### config.mk
export PLATFORM = asap7
export DESIGN_NAME = mem_port_arbiter
export DESIGN_NICKNAME = d
export VERILOG_FILES = /design/src/rtl/mem_port_arbiter.sv
export SDC_FILE = /design/constraint.sdc
export NUM_CORES = 1
export LEC_CHECK = 0
export BUFFER_PORTS_ARGS = -buffer_cell BUFx3_ASAP7_75t_R
export CORE_MARGIN = 1.5
export CORE_UTILIZATION = 27
export CORNER = TC
export CTS_CLUSTER_DIAMETER = 10
export CTS_CLUSTER_SIZE = 28
export DETAILED_ROUTE_END_ITERATION = 16
export SYNTH_ARGS = -nofsm -noshare
export SYNTH_HDL_FRONTEND = slang
export SYNTH_SLANG_ARGS = --single-unit
### constraint.sdc
# times in ps, capacitances in fF
create_clock -name CLK -period 1665 [get_ports CLK]
set_input_delay 166.5 -clock CLK [delete_from_list [all_inputs] [get_ports CLK]]
set_output_delay 166.5 -clock CLK [all_outputs]
set_load 2 [all_outputs]
### src/rtl/mem_port_arbiter.sv
// Arbitrates the single data-memory port between instruction fetch and the MEM stage.
// Runs one transaction at a time. Misaligned accesses fault without touching the port.
module mem_port_arbiter #(
  parameter int ADDR_W       = 64,
  parameter int DATA_W       = 64,
  parameter int STARVE_LIMIT = 4
) (
  input  logic              CLK,
  input  logic              RESET,
  input  logic              IF_REQ,
  input  logic [ADDR_W-1:0] IF_ADDR,
  output logic [31:0]       IF_DATA,
  output logic              IF_DONE,
  output logic              IF_FAULT,
  output logic              V_IF_STALL,
  input  logic              MEM_REQ,
  input  logic              MEM_WE,
  input  logic [1:0]        MEM_SIZE,
  input  logic [ADDR_W-1:0] MEM_ADDR,
  input  logic [DATA_W-1:0] MEM_WDATA,
  output logic [DATA_W-1:0] MEM_RDATA,
  output logic              MEM_DONE,
  output logic              MEM_FAULT,
  output logic              V_MEM_STALL,
  output logic              PORT_V,
  output logic              PORT_WE,
  output logic [1:0]        PORT_SIZE,
  output logic [ADDR_W-1:0] PORT_ADDR,
  output logic [DATA_W-1:0] PORT_WDATA,
  input  logic [DATA_W-1:0] PORT_RDATA,
  input  logic              PORT_READY
);

  localparam int CNT_W = $clog2(STARVE_LIMIT + 1);
  localparam logic [CNT_W-1:0] LIMIT = CNT_W'(STARVE_LIMIT);

  localparam logic [1:0] S_IDLE = 2'd0;
  localparam logic [1:0] S_BUSY = 2'd1;
  localparam logic [1:0] S_RESP = 2'd2;

  localparam logic OWN_IF  = 1'b0;
  localparam logic OWN_MEM = 1'b1;

  logic [1:0]        r_state;
  logic              r_owner;
  logic [CNT_W-1:0]  r_starve;
  logic              r_fault;
  logic [31:0]       r_if_data;
  logic [DATA_W-1:0] r_mem_rdata;
  logic              r_port_we;
  logic [1:0]        r_port_size;
  logic [ADDR_W-1:0] r_port_addr;
  logic [DATA_W-1:0] r_port_wdata;

  logic w_grant_mem;
  logic w_grant_if;
  logic w_mem_mis;
  logic w_if_mis;

  // MEM wins a tie until IF has been passed over STARVE_LIMIT times in a row.
  assign w_grant_mem = MEM_REQ && (!IF_REQ || (r_starve < LIMIT));
  assign w_grant_if  = IF_REQ && !w_grant_mem;
  assign w_if_mis    = |IF_ADDR[1:0];

  // NOTE: every signal written in always_comb gets a default first so no latch is inferred.
  always_comb begin
    w_mem_mis = 1'b0;
    case (MEM_SIZE)
      2'b01:   w_mem_mis = MEM_ADDR[0];
      2'b10:   w_mem_mis = |MEM_ADDR[1:0];
      2'b11:   w_mem_mis = |MEM_ADDR[2:0];
      default: w_mem_mis = 1'b0;
    endcase
  end

  // NOTE: state registers use non-blocking assignments so every flop samples pre-edge values.
  always_ff @(posedge CLK or posedge RESET) begin
    if (RESET) begin
      r_state      <= S_IDLE;
      r_owner      <= OWN_IF;
      r_starve     <= '0;
      r_fault      <= 1'b0;
      r_if_data    <= '0;
      r_mem_rdata  <= '0;
      r_port_we    <= 1'b0;
      r_port_size  <= 2'b00;
      r_port_addr  <= '0;
      r_port_wdata <= '0;
    end else begin
      case (r_state)
        S_IDLE: begin
          if (w_grant_mem) begin
            r_owner <= OWN_MEM;
            if (IF_REQ) r_starve <= r_starve + CNT_W'(1);
            if (w_mem_mis) begin
              r_state     <= S_RESP;
              r_fault     <= 1'b1;
              r_mem_rdata <= '0;
            end else begin
              r_state      <= S_BUSY;
              r_fault      <= 1'b0;
              r_port_we    <= MEM_WE;
              r_port_size  <= MEM_SIZE;
              r_port_addr  <= MEM_ADDR;
              r_port_wdata <= MEM_WDATA;
            end
          end else if (w_grant_if) begin
            r_owner  <= OWN_IF;
            r_starve <= '0;
            if (w_if_mis) begin
              r_state   <= S_RESP;
              r_fault   <= 1'b1;
              r_if_data <= '0;
            end else begin
              r_state      <= S_BUSY;
              r_fault      <= 1'b0;
              r_port_we    <= 1'b0;
              r_port_size  <= 2'b10;
              r_port_addr  <= IF_ADDR;
              r_port_wdata <= '0;
            end
          end
        end
        S_BUSY: begin
          if (PORT_READY) begin
            r_state <= S_RESP;
            if (r_owner == OWN_IF) r_if_data <= PORT_RDATA[31:0];
            else                   r_mem_rdata <= r_port_we ? '0 : PORT_RDATA;
          end
        end
        default: r_state <= S_IDLE;
      endcase
    end
  end

  assign IF_DONE     = (r_state == S_RESP) && (r_owner == OWN_IF);
  assign MEM_DONE    = (r_state == S_RESP) && (r_owner == OWN_MEM);
  assign IF_FAULT    = IF_DONE && r_fault;
  assign MEM_FAULT   = MEM_DONE && r_fault;
  assign V_IF_STALL  = IF_REQ && !IF_DONE;
  assign V_MEM_STALL = MEM_REQ && !MEM_DONE;

  assign IF_DATA     = r_if_data;
  assign MEM_RDATA   = r_mem_rdata;
  assign PORT_V      = (r_state == S_BUSY);
  assign PORT_WE     = r_port_we;
  assign PORT_SIZE   = r_port_size;
  assign PORT_ADDR   = r_port_addr;
  assign PORT_WDATA  = r_port_wdata;

endmodule

=== After elaboration in Yosys (flattened, before gate mapping) ===
Cells that the tools add are included.

* Register bits: 234
* Input bits: 264
* Output and inout port bits: 234
* Word-level logic and storage cells: 99

* $add $sub $neg: 1
* Magnitude comparators: 1
* Equality and inequality tests: 17
* Mux-type cells: 44
* Bitwise operators: 1
* Reduce and logical (&&, ||, !) cells: 25

{| class="wikitable"
|+ Operator list
! kind !! count
|-
| $mux 64 || 13
|-
| $mux 32 || 5
|-
| $pmux 64 s2 || 1
|-
| $pmux 32 s2 || 1
|-
| $mux 2 || 9
|-
| $ne 2x2->1 const B || 9
|-
| $mux 1 || 10
|-
| $mux 3 || 3
|-
| $logic_and 1x1->1 || 8
|-
| $eq 2x2->1 const B || 3
|-
| $reduce_and 6->1 || 1
|-
| $reduce_and 5->1 || 1
|-
| $eq 2x1->1 const B || 2
|-
| $logic_not 1->1 || 4
|-
| $ne 2x1->1 const B || 2
|-
| $pmux 2 s2 || 1
|-
| $reduce_and 2->1 || 2
|-
| $reduce_and 4->1 || 1
|-
| $reduce_bool 2->1 || 2
|-
| $reduce_or 2->1 || 2
|-
| $add 3x1->3 const B || 1
|-
| $lt 3x3->1 const B || 1
|-
| $ne 3x3->1 const B || 1
|-
| $pmux 1 s3 || 1
|-
| other kinds (5) || 5
|}

=== Logic depth before layout (Yosys ltp) ===
Gate-level depths: netlist (run 1).

* Word-level depth: 8
* Mapped depth: 8
* Mapped depth without buffers: 4

=== Worst setup path before layout (run 1) ===
OpenSTA, ideal clock, no wires.

* Kind: in2out
* From: input MEM_REQ
* To: output V_MEM_STALL
* Arrival: 244.2 ps
* Setup slack: 1254.3 ps
* Cell stages on the path: 3
* Path buffers: 2
* Cell sequence: BUFx2 BUFx2 AND2x2

* Longest elaborated chain between the ends: 1

{| class="wikitable"
|+ RTL lines
! item !! line !! text
|-
| start, declared || 16 || <nowiki>input logic MEM_REQ,</nowiki>
|-
| $logic_and 1x1->1 || 141 || <nowiki>assign V_MEM_STALL = MEM_REQ && !MEM_DONE;</nowiki>
|-
| end, declared || 24 || <nowiki>output logic V_MEM_STALL,</nowiki>
|}

Every way passes these cells.

=== Final worst setup path (run 1) ===
* From: input IF_REQ
* To: register r_port_wdata[3], in the netlist PORT_WDATA[3]

* Longest elaborated chain between the ends: 7
* Elaborated cells on any way between the ends: 10
* Classes of those cells: 2 x eq/ne; 1 x mux; 7 x reduce/logical

{| class="wikitable"
|+ RTL lines
! item !! line !! text
|-
| start, declared || 10 || <nowiki>input logic IF_REQ,</nowiki>
|-
| $logic_not 1->1 || 61 || <nowiki>assign w_grant_mem = MEM_REQ && (!IF_REQ || (r_starve < LIMIT));</nowiki>
|-
| $logic_or 1x1->1 || 61 ||
|-
| $logic_and 1x1->1 || 61 ||
|-
| $logic_not 1->1 || 62 || <nowiki>assign w_grant_if = IF_REQ && !w_grant_mem;</nowiki>
|-
| $logic_and 1x1->1 || 62 ||
|-
| $reduce_bool 2->1 (no source line) || n/a ||
|-
| $reduce_and 4->1 (no source line) || n/a ||
|-
| end signal, assigned || 88 || <nowiki>r_port_wdata <= '0;</nowiki>
|-
| end signal, assigned || 105 || <nowiki>r_port_wdata <= MEM_WDATA;</nowiki>
|-
| end signal, assigned || 120 || <nowiki>r_port_wdata <= '0;</nowiki>
|-
| end, declared || 53 || <nowiki>logic [DATA_W-1:0] r_port_wdata;</nowiki>
|}

Parallel ways exist; a longest one is shown, timed or not.
A chain may end at the register's enable or synchronous reset.

==> results of run 1 <==
==> sequential cells by signal, summed over array words and instances, names as in the netlist <==
name	flops
PORT_WDATA	64
IF_DATA	32
PORT_ADDR	64
r_owner	1
r_fault	1
MEM_RDATA	64
r_starve	3
PORT_SIZE	2
r_state	2
PORT_WE	1
==> how the worst min path moves through the flow <==
stage / from / end / slack [ps] / cells past startpoint
global placement: r_owner / r_owner / 67 / 1
global route: r_owner / r_owner / 68 / 1
CTS: r_owner / r_owner / 67 / 1
detailed placement: r_owner / r_owner / 68 / 1
floorplan: r_owner / r_owner / 63 / 1
finish: r_owner / r_owner / 66 / 1
==> metal layers <==
metal,share of wire (%),vias to the layer above,track usage [%]
M1,-,5757,-
M2,35,8900,18.8
M3,42,1571,14.4
M4,18,263,5.10
M5,5.3,2,2.63
M6,0,0,0
M7,0,-,0
==> final cells by class <==
cell class	count	area, um^2	share of cell area [%]
well taps	246	7.17	2.84
flip-flops and latches	234	88.7	35.1
repair buffers	518	46.3	18.3
clock buffers	19	5.39	2.14
inverters	241	10.6	4.20
multi-input cells	693	82.3	32.6
tie cells	234	10.2	4.05
clock inverters	10	1.84	0.727
==> cells in the mapped netlist, drive strengths merged <==
library cell | count | area [um^2]
AOI221 | 66 | 13.5
OA21 | 71 | 7.25
NOR2 | 3 | 0.262
OA211 | 130 | 15.2
AOI22 | 1 | 0.146
AO21 | 171 | 15.4
BUF | 155 | 11.9
AO32 | 1 | 0.117
OAI21 | 1 | 0.117
AO221 | 130 | 19.0
TIEHI | 1 | 0.0437
NAND2 | 4 | 0.350
DFFASRHQN | 234 | 88.7
AND4 | 34 | 3.47
INV | 241 | 10.6
AO211 | 3 | 0.700
AND3 | 2 | 0.175
AND5 | 1 | 0.117
OR2 | 2 | 0.175
AND2 | 70 | 6.18
OR3 | 3 | 0.262
==> where the power goes <==
part | switching (mW) | total, mW | internal [mW]
logic | 0.218 | 0.424 | 0.206
clock network | 0.0710 | 0.144 | 0.0734
registers | 0.0263 | 0.260 | 0.233
==> cell families after synthesis <==
logic type,count (synthesis)
compound gates,574
simple gates,119
buf+inv,396
flops,234
other cells,1
==> metrics.md, run 1 <==
| Metric | Value |
|---|---|
| Status | `completed` |
| Series of cell instances along the critical path | `BUFx3 > INVx2 > OA211x2 > BUFx6f > AOI221x1 > AO21x2` |
| Final period demand of the worst path | `553 ps` |
| Post-Synthesis Cells | `about 1300` |
| Setup Buffers After CTS | `0` |
| Worst skew pair latency | `about 90 ps` |
| Post-CTS Hold Buffers | `0` |
| Unrepaired setup endpoints after global routing | `false` |
| Power Total | `828 uW` |
| Post-place instance area | `244 um^2` |
| Total routed wirelength | `6.39 mm` |
| Worst IR Drop VDD | `~1.3 mV` |
| Top fanout value on the critical path | `between 80 and 90` |
| Endpoint of the most critical setup path | `PORT_WDATA[3]` |
| Overall die area | `around 900 um^2` |
| Wire length of the first global-routing pass | `approximately 9.4 mm` |
| Layout cell share with drive strength beyond 1 | `between 40% and 50%` |
| Final instance area | `roughly 250 um^2` |
| Final Slew Violations | `0` |
| Post-route antenna net violation count | `0` |
| Combinational family with the most area after synthesis | `compound AO/OA/AOI/OAI gates` |
| WL M3 | `between 2 and 3 mm` |
| Worst path depth | `6` |
| Post_cts resized | `0` |
| Pwr/cell area | `approximately 3300 mW/mm^2` |
| Slew HR | `under 10%` |
| Post-DR vias/cell | `7.51` |
| Max-cap violations | `0` |
| Post-synthesis xor/xnor area fraction | `0%` |
| Data arrival time of the critical path | `between 600 and 700 ps` |
| Clock tree buffer depth | `3` |
| Seq/Total Area, Yosys | `approximately 46%` |
| Clock Skew | `8.32 ps` |
| Die height | `about 30 um` |
| Detailed-route DRC error count | `0` |
| I/O pins | `between 400 and 500` |
| Site Rows | `98` |
| Routability congestion estimate from global placement | `0.544` |
| Synthesized flop and latch total | `between 200 and 250` |
| Simple-gate area share of the yosys netlist | `under 10%` |
| Number of global-route vias before repair | `about 15000` |
| CTS tree | `built` |
| Standard cell core area | `a little over 700 um^2` |
| Starting utilization of the core area | `around 27%` |
| Vias post-DR | `~16000` |
| CTS Root Cell | `BUFx8_ASAP7_75t_R` |
| Number of clock sinks seen by CTS | `between 200 and 250` |
| Most common library cell in the layout ignoring fill and taps | `BUFx3_ASAP7_75t_R` |
| Pin count of the biggest net entering global routing | `196` |
| Die width | `slightly below 30 um` |
| Overall track demand over capacity in global routing | `under 10%` |
| Area overhead of the layout relative to synthesis | `30.6%` |
| CTS H-Tree Depth | `1` |
| Count of input and output buffers | `roughly 500` |
| Cell area after synthesis | `about 190 um^2` |
| Sort of element at the start of the critical path | `input pin` |
| Slew at the pin with the worst max-slew slack | `a little over 300 ps` |
| Final setup violation count | `0` |
| Flop-to-flop setup slack | `between 1000 and 1500 ps` |
| Most frequent cells in the layout | `BUFx3_ASAP7_75t_R (512), INVx1_ASAP7_75t_R (238), DFFASRHQNx1_ASAP7_75t_R (234), TIEHIx1_ASAP7_75t_R (234), AO21x1_ASAP7_75t_R (141)` |
| Utilization after layout | `35.7%` |
| Wire length per cell after detailed routing | `between 2 and 3 um` |
| Summed negative setup slack over all endpoints | `0 ps` |
| M4 WL post-DR | `between 1 and 1.5 mm` |
| Cell type of the slowest stage on the worst timing path | `OA211x2_ASAP7_75t_R` |
| Depth of the worst register-to-register path | `7` |
| HPWL Detailed | `4.41 mm` |
| ANT cells | `0` |
| Critical setup path kind | `input pin to flop` |
| Count of final hold-check violations | `0` |
| Number of cells in the design after placement | `between 2000 and 2500` |
| Complex-gate fraction of the synthesized area | `a little under two fifths` |
| Start point of the critical path | `IF_REQ` |
| Hold_ws | `around 66 ps` |
| Post-synthesis adder-cell area fraction | `0%` |
| Number of different library cells in the post-synthesis netlist | `26` |
| Endpoint kind of the worst setup timing path | `flop` |
| Largest stage delay on the critical path | `120 ps` |
| Cts bufs inserted | `17` |
| Syn. warnings | `1` |
| Fill cell instance count of the final layout | `about 3400` |
| Worst Setup Slack, final | `about 1100 ps` |
| Worst Path Buf+Inv | `3` |
| Reg-to-reg critical path startpoint | `r_starve[2]` |
| Required time of the critical path | `between 1500 and 2000 ps` |
| Layout Cells excl Fill | `around 2200` |
| R2R Path End | `PORT_ADDR[45]` |
| Class of the worst hold path | `flop to flop` |
| Achievable frequency | `roughly 1800 MHz` |
| Mean post-synth cell area | `roughly 0.15 um^2` |
| Worst setup timing slack at the placement stage | `~1000 ps` |
| Standby leakage power | `184 nW` |
| Detailed-routing iteration count for the pre-antenna-repair pass | `4` |
| Post-route fraction of the period consumed by the critical path | `about 33%` |
| Critical path's top delay family | `compound AO/OA/AOI/OAI gates` |
| Register clock-pin slew on the reported worst setup and hold paths | `16 ps` |
| Aggregate global routing overflow | `0` |
| Number of nets in the final layout | `roughly 2200` |
| M2 WL | `2.22 mm` |
| Iteration-0 DRC Markers | `684` |
Note: power is estimated with default switching activity, not from simulation.
==> run 2, diff against run 1 <==
==> constraint.sdc (replaced) <==
# times in ps, capacitances in fF
create_clock -name CLK -period 465 [get_ports CLK]
set_input_delay 46.5 -clock CLK [delete_from_list [all_inputs] [get_ports CLK]]
set_output_delay 46.5 -clock CLK [all_outputs]
set_load 2 [all_outputs]
==> metrics.md, run 2 (synthesis results as in run 1) <==
| Metric | Value |
|---|---|
| Status | `finished, violations left` |
| Violated checks | `hold timing` |
| Class of the worst hold path | `input pin to flop` |
| Layout cell share with drive strength beyond 1 | `51.0% (+7.0 points)` |
| Setup Buffers After CTS | `0 (unchanged)` |
| Sw frac | `38.3% (+0.22 points)` |
| Worst Setup Slack, final | `56.9 ps (-1055 ps)` |
| Detailed-route DRC error count | `0 (unchanged)` |
| Worst Path Buf+Inv | `2 (-1)` |
| Slew HR | `15.7% (+12 points)` |
| ANT cells | `0 (unchanged)` |
| Fill cell instance count of the final layout | `3351 (-1.2%)` |
| Post-DR vias/cell | `7.23 (-3.7%)` |
| Worst skew pair latency | `91 ps (+2 ps)` |
| Most frequent cells in the layout | `BUFx3_ASAP7_75t_R (517), BUFx2_ASAP7_75t_R (264), INVx1_ASAP7_75t_R (238)` |
| CTS H-Tree Depth | `1 (unchanged)` |
| Logic gate share of total power | `50.7% (-0.5 points)` |
| Post-CTS Hold Buffers | `263 (+263)` |
| Cell seen most often among critical-path stages | `BUFx3_ASAP7_75t_R` |
| HPWL Detailed | `4.54 mm (+2.9%)` |
| Final setup violation count | `0 (unchanged)` |
| Site Rows | `98 (unchanged)` |
| Series of cell instances along the critical path | `BUFx3 > OR3x1 > AND2x2 > BUFx3` |
| Largest stage delay on the critical path | `103 ps (-17 ps)` |
| Cell type of the slowest stage on the worst timing path | `DFFASRHQNx1_ASAP7_75t_R` |
| Data arrival time of the critical path | `362 ps (-269 ps)` |
| Internal cell power | `1.91 mW (+270%)` |
| Net switching power of the design | `1.18 mW (+270%)` |
| Standard cell core area | `707 um^2 (unchanged)` |
| Overall track demand over capacity in global routing | `8.55% (+0.31 points)` |
| Routability congestion estimate from global placement | `0.557 (+2.3%)` |
| Top fanout value on the critical path | `29 (-65%)` |
| Post-route antenna net violation count | `0 (unchanged)` |
| Pwr/cell area | `11200 mW/mm^2 (+240%)` |
| Count of input and output buffers | `497 (unchanged)` |
| Wire length of the first global-routing pass | `9.84 mm (+4.8%)` |
| Area occupied by registers | `88.7 um^2 (unchanged)` |
| CTS tree | `built` |
| Area overhead of the layout relative to synthesis | `42.1%` |
| Start point of the critical path | `r_state[1]` |
| Worst setup timing slack at the placement stage | `106 ps (-941 ps)` |
| Total routed wirelength | `6.67 mm (+4.3%)` |
| Achievable frequency | `2450 MHz` |
| Aggregate global routing overflow | `0 (unchanged)` |
| Endpoint kind of the worst setup timing path | `primary output` |
| Unrepaired setup endpoints after global routing | `false` |
| Slew at the pin with the worst max-slew slack | `270 ps (-36.8 ps)` |
| Starting utilization of the core area | `27.4% (unchanged)` |
| Required time of the critical path | `419 ps (-1324 ps)` |
| Cts bufs inserted | `19 (+2)` |
| Reg-to-reg critical path startpoint | `r_state[1]` |
| Post-route fraction of the period consumed by the critical path | `87.8%` |
| Sequential fraction of design power | `30.4% (-1.0 points)` |
| Final Slew Violations | `0 (unchanged)` |
| Vias post-DR | `17904 (+8.6%)` |
| Most common library cell in the layout ignoring fill and taps | `BUFx3_ASAP7_75t_R` |
| Iteration-0 DRC Markers | `659 (-3.7%)` |
| Standby leakage power | `205 nW (+12%)` |
| Area of the multi-input gates | `82.3 um^2 (unchanged)` |
| Count of final hold-check violations | `1 (+1)` |
| CTS Root Cell | `BUFx8_ASAP7_75t_R` |
| Overall die area | `886 um^2 (unchanged)` |
| I/O pins | `498 (unchanged)` |
| Clock power share | `18.9% (+1.5 points)` |
| Clock tree buffer depth | `3 (unchanged)` |
| Clock Skew | `8.60 ps (+0.277 ps)` |
| Number of clock sinks seen by CTS | `234 (unchanged)` |
| Sort of element at the start of the critical path | `flop` |
| Pin count of the biggest net entering global routing | `142 (-28%)` |
| Startpoint of the worst hold path | `PORT_RDATA[4]` |
| Max-cap violations | `0 (unchanged)` |
| Die height | `29.8 um (unchanged)` |
| Critical path's top delay family | `flip-flops` |
| Post_cts resized | `0 (unchanged)` |
| Register clock-pin slew on the reported worst setup and hold paths | `26 ps (+10 ps)` |
| Number of nets in the final layout | `2480 (+13%)` |
| Wire length per cell after detailed routing | `2.69 um (-7.5%)` |
| Final period demand of the worst path | `408 ps` |
| Number of global-route vias before repair | `16246 (+8.5%)` |
| Summed negative setup slack over all endpoints | `0 ps (unchanged)` |
| Detailed-routing iteration count for the pre-antenna-repair pass | `5 (+1)` |
| Hold_ws | `-0.282 ps (-66.6 ps)` |
| Critical setup path kind | `flop to primary output` |
| Worst IR Drop VDD | `4.55 mV (+250%)` |
| Die width | `29.8 um (unchanged)` |
==> run 2: changes by cell type in the layout (fill, tap and decap cells not counted), sizes merged <==
cell / change
BUF: +276
CKINVDC: +5
INV: -1
==> run 2: cell type report <==
type | instances | area share [%]
Sequential cell | 234 | 32.3
Clock buffer | 20 | 2.12
Tie cell | 234 | 3.72
Multi-Input combinational cell | 693 | 29.9
Inverter | 241 | 3.87
Timing Repair Buffer | 793 | 24.1
Clock inverter | 14 | 1.32
Tap cell | 246 | 2.61
==> run 2: worst paths after layout <==
kind / end / slack (ps) / cells past startpoint
worst max-delay path: V_MEM_STALL / 57 / 4
worst min-delay path: IF_DATA[4] / -0.3 / 4
min in group asynchronous: MEM_RDATA[50] / 4 / 4
worst min register to register: r_owner / 68 / 1
max in group asynchronous: PORT_ADDR[33] / 302 / 5
worst max register to register: PORT_ADDR[50] / 71 / 5
==> run 2: worst min-delay path, stage by stage <==
cell,delay (ps)
BUFx2_ASAP7_75t_R,15
BUFx3_ASAP7_75t_R,18
AND4x1_ASAP7_75t_R,16
AO21x1_ASAP7_75t_R,17
==> run 2: power by group through the flow <==
stage	clock, mW	sequential (mW)	combinational (mW)
floorplan	0	0.933	1.04
global placement	0	0.946	1.52
detailed placement	0	0.948	1.53
CTS	0.594	0.938	1.58
global route	0.610	0.947	1.64
finish	0.585	0.937	1.57
==> run 2: metrics by stage <==
step / area [um^2] / hold WS, ps / util (%) / power, mW / cells
2_1_floorplan: 204 / 57.9 / - / 1.97 / 1557
3_3_place_gp: 246 / 67.7 / 34.8 / 2.47 / 2177
3_5_place_dp: 246 / 68.0 / 34.8 / 2.48 / 2177
4_1_cts: 275 / 0.772 / 38.9 / 3.11 / 2474
5_1_grt: 275 / 0.107 / 38.9 / 3.20 / 2475
6_report: 275 / -0.282 / 38.9 / 3.09 / 2475
==> run 2: routing by layer <==
layer	global-route usage (%)	vias to the layer above	routed length, um
M7	0	-	0
M6	0	0	0
M5	2.38	2	317
M4	4.41	273	1090
M3	15.7	1754	2950
M2	19.8	9561	2310
M1	-	6314	-
